<file path="src/rtl/mux_advanced_7segment.sv">
// mux_advanced_7segment: priority-selects alarm/time/set word, drives four registered 7-seg codes
// and a registered alarm-match indication.
module mux_advanced_7segment (
  input  logic        clk,
  input  logic        reset,
  input  logic [15:0] alarmData,
  input  logic [15:0] timeData,
  input  logic [15:0] setData,
  input  logic        showAlarm,
  input  logic        showTime,
  input  logic        alarmOn,
  output logic [27:0] display7Segment,
  output logic        soundAlarm
);
  logic [15:0] sel_data;
  logic [27:0] display_d, display_q;
  logic        sound_d, sound_q;
  function automatic logic [6:0] seg_enc(input logic [3:0] n);
    case (n)
      4'h0: seg_enc = 7'h7E;
      4'h1: seg_enc = 7'h30;
      4'h2: seg_enc = 7'h6D;
      4'h3: seg_enc = 7'h79;
      4'h4: seg_enc = 7'h33;
      4'h5: seg_enc = 7'h5B;
      4'h6: seg_enc = 7'h5F;
      4'h7: seg_enc = 7'h70;
      4'h8: seg_enc = 7'h7F;
      4'h9: seg_enc = 7'h7B;
      4'hA: seg_enc = 7'h77;
      4'hB: seg_enc = 7'h1F;
      4'hC: seg_enc = 7'h4E;
      4'hD: seg_enc = 7'h3D;
      4'hE: seg_enc = 7'h4F;
      default: seg_enc = 7'h47;
    endcase
  endfunction
  always_comb begin
    sel_data  = showAlarm ? alarmData : (showTime ? timeData : setData);
    display_d = {seg_enc(sel_data[15:12]), seg_enc(sel_data[11:8]),
                 seg_enc(sel_data[7:4]), seg_enc(sel_data[3:0])};
    sound_d   = alarmOn && (alarmData == timeData);
  end
  always_ff @(posedge clk or posedge reset) begin
    if (reset) begin
      display_q <= '0;
      sound_q   <= 1'b0;
    end else begin
      display_q <= display_d;
      sound_q   <= sound_d;
    end
  end
  assign display7Segment = display_q;
  assign soundAlarm      = sound_q;
endmodule

</file>
<file path="config.mk">
export PLATFORM = ihp-sg13g2
export DESIGN_NAME = mux_advanced_7segment
export DESIGN_NICKNAME = d
export VERILOG_FILES = /design/src/rtl/mux_advanced_7segment.sv
export SDC_FILE = /design/constraint.sdc
export NUM_CORES = 1
export LEC_CHECK = 0
export BUFFER_PORTS_ARGS = -buffer_cell sg13g2_buf_2
export CAP_MARGIN = 20
export CORE_UTILIZATION = 25
export CTS_CLUSTER_SIZE = 6
export DETAILED_ROUTE_END_ITERATION = 6
export GPL_TIMING_DRIVEN = 0
export PLACE_DENSITY = 0.57
export SETUP_SLACK_MARGIN = 0.15
export SLEW_MARGIN = 20
export SYNTH_ARGS = -nofsm -noshare
export SYNTH_HDL_FRONTEND = slang
export SYNTH_SLANG_ARGS = --single-unit
</file>
<file path="constraint.sdc">
create_clock -name clk -period 1.3 [get_ports clk]
set_clock_uncertainty 0.1 [all_clocks]
set_input_delay 0.26 -clock clk [delete_from_list [all_inputs] [get_ports clk]]
set_output_delay 0.26 -clock clk [all_outputs]
set_load 0.02 [all_outputs]
</file>
==> results.py <==
metrics = {
    "outcome": {
        "status": "completed",
    },
    "sta": {
        "period_needed_ns": 1.15,
        "timing.fmax_ghz": 0.867,
        "slew_headroom": 0.898,
        "worstMarginPinSlew_ns": 0.255,
        "drv_fanout": 0,
        "slew_violations": 0,
        "setup_viol": 0,
        "rsz0062_at_grt": "yes",
        "hold_slack_ns": 0.0888,
        "hold_viol_final": 0,
        "timing.final.crit_share": 0.887,
    },
    "clock_tree": {
        "cts_sinks": 29,
        "cts_max_level": 3,
        "hold_buffers": 0,
        "clk_path_buf_depth": 2,
        "cts_tree": "done",
        "path_clk_slew_ns": 0.04,
        "cts_made_buffers": 9,
        "cts_root_buf": "buf_4",
    },
    "synthesis": {
        "synth_cells": 238,
        "ys_seq_area_frac": 0.378,
        "ys_ff_latch": 29,
        "synth_ff_type": "dfrbpq_1",
        "synth_top_area_share": 0.378,
        "synth_area_leaders": "dfrbpq_1 (38%), mux2_1 (12%), o21ai_1 (5.8%), xnor2_1 (5.4%), nand2b_1 (5.1%)",
        "synth_area_mm2": 0.00376,
        "yosysWarnings": 1,
        "yosys-top-cells-count": "dfrbpq_1 (29), mux2_1 (24), nor2_1 (24), o21ai_1 (24), nand2b_1 (21)",
        "ys_types": 26,
        "syn_nets": 291,
        "post-synth-top-count-cell": "dfrbpq_1",
        "syn_area_per_cell_um2": 15.8,
        "synth_top_area_cell": "dfrbpq_1",
    },
    "pwr": {
        "p_leak_nw": 618,
        "power_mw": 2.55,
        "vdd_drop_max_v": 0.00498,
        "powerDensity_mw_per_mm2": 475,
    },
    "drt": {
        "drc_errors": 0,
        "ant_nets": 0,
        "dr.pass1.iters": 4,
        "dr_total_vias": 2134,
        "routedWlPerCell_um": 27.0,
        "avgViaCountPerCell": 5.66,
        "drtIter0Drc": 149,
        "wirelength_mm": 10.2,
    },
    "floorplanning": {
        "rows": 32,
        "taps": 0,
        "start_util": 0.255,
        "fp.dieW_um": 158,
        "coreArea_mm2": 0.0147,
        "dieArea_mm2": 0.0248,
        "chipHeight_um": 158,
        "top_level_ports": 82,
    },
    "place": {
        "port-buffer-count": 80,
        "dpl-instance-area_mm2": 0.00465,
        "gp_congestion": 0.563,
        "dp_cells": 336,
        "dp_hpwl_mm": 8.16,
    },
    "cells_and_area": {
        "syn2layout_area_growth_pct": 43.0,
        "fin_area_mm2": 0.00537,
        "fillers": 984,
        "diodes": 0,
        "drive_above_1_share": 0.401,
        "final_cells": 377,
        "fin_nets": 429,
    },
    "grt": {
        "grt_pass1_wl_mm": 15.1,
        "grt_max_degree": 9,
        "grt_overflow": 0,
        "grt_pass1_vias": 2239,
        "grt_antenna_before_repair": 0,
        "grt_usage": 0.0559,
    },
    "hold_path": {
        "hold_end": "soundAlarm",
        "min_from": "alarmOn",
        "hold_path_depth": 3,
        "min_path_type": "primary input to register",
    },
    "critical_path": {
        "critPathMaxFanout": 8,
        "worstPathRequired_ns": 1.27,
        "crit_type": "primary input to register",
        "endpoint_kind": "register",
        "startpoint_type": "primary input",
        "arrival_ns": 1.13,
    },
    "flow_run": {
        "drv_cap": 0,
    },
}
==> layout make-up <==
class,instances,area (um2),area share
plain buffers,16,278,0.0517
clock buffers,9,131,0.0243
clock inverters,3,16.3,0.00304
inverters,2,10.9,0.00203
multi-input cells,191,2190,0.407
flip-flops and latches,29,1420,0.264
repair buffers,127,1330,0.247
==> how the worst max path moves through the flow <==
stage,from,end,slack [ns],depth (start not counted)
after floorplan,showTime,display7Segment[14],0.04,7
after global placement,showAlarm,display7Segment[19],-0.16,6
after detailed placement,showAlarm,display7Segment[15],-0.50,9
after CTS,showTime,display7Segment[19],0.15,8
after global routing,showTime,display7Segment[19],0.1,8
final,showTime,display7Segment[19],0.15,8
==> power by group <==
| part | internal (mW) | switching (mW) |
|---|---|---|
| clock | 0.259 | 0.220 |
| sequential | 1.31 | 0.0176 |
| combinational | 0.372 | 0.378 |
| total | 1.94 | 0.615 |
==> cells by family (layout without fill, tap and decap cells) <==
family,Yosys count,after routing,share of synthesized area
simple gates,88,88,0.199
compound gates,59,59,0.166
flops,29,29,0.378
mux,26,26,0.127
xor+xnor,18,18,0.0695
buf+inv,18,157,0.0613
==> metal layers <==
metal | routed length, um | GRT usage | share of wire | up-vias
Metal1 | - | - | - | 1153
Metal2 | 5700 | 0.145 | 0.56 | 945
Metal3 | 4350 | 0.0854 | 0.43 | 36
Metal4 | 119 | 0 | 0.012 | 0
Metal5 | 0 | 0 | 0 | -
==> worst max-delay path, cell delays in order <==
cell and delay [ns]:
buf_16 0.06, buf_16 0.07, buf_16 0.07, mux2_1 0.16, mux2_2 0.17, and2_2 0.11
buf_1 0.07, a221oi_1 0.15
==> registers in the layout, summed over array words and instances (netlist names) <==
signal	cells
display7Segment	28
soundAlarm	1
==> per-stage QoR <==
stage                     setup slack [ns]  setup TNS, ns  utilization
after detailed placement            -0.504         -11.08        0.315
after floorplan                     0.0357              0            -
final                                0.147              0        0.364
after global placement              -0.160          -3.52        0.306
after global routing                0.0998              0        0.364
after CTS                            0.148              0        0.344
==> layout by cell type, fill, tap and decap left out, drive strengths merged <==
cell / synthesis / final
nand3: 5 / 5
a22oi: 10 / 10
xnor2: 14 / 14
nor2: 24 / 24
dfrbpq: 29 / 29
nand2b: 21 / 21
a21oi: 11 / 11
buf: 16 / 152
nor2b: 3 / 3
mux2: 26 / 26
nand4: 3 / 3
inv: 2 / 5
a21o: 4 / 4
xor2: 4 / 4
nor4: 2 / 2
a221oi: 10 / 10
or2: 3 / 3
nand2: 17 / 17
nor3: 6 / 6
o21ai: 24 / 24
and2: 4 / 4
==> timing repair <==
item / 4_1_cts / 5_1_grt
resized for setup: 38 / 28
endpoints found under the setup margin: 28 / 25
pin swaps: 8 / 19
setup buffers: 11 / 18
No activity file was read; power rests on OpenSTA's default activity.
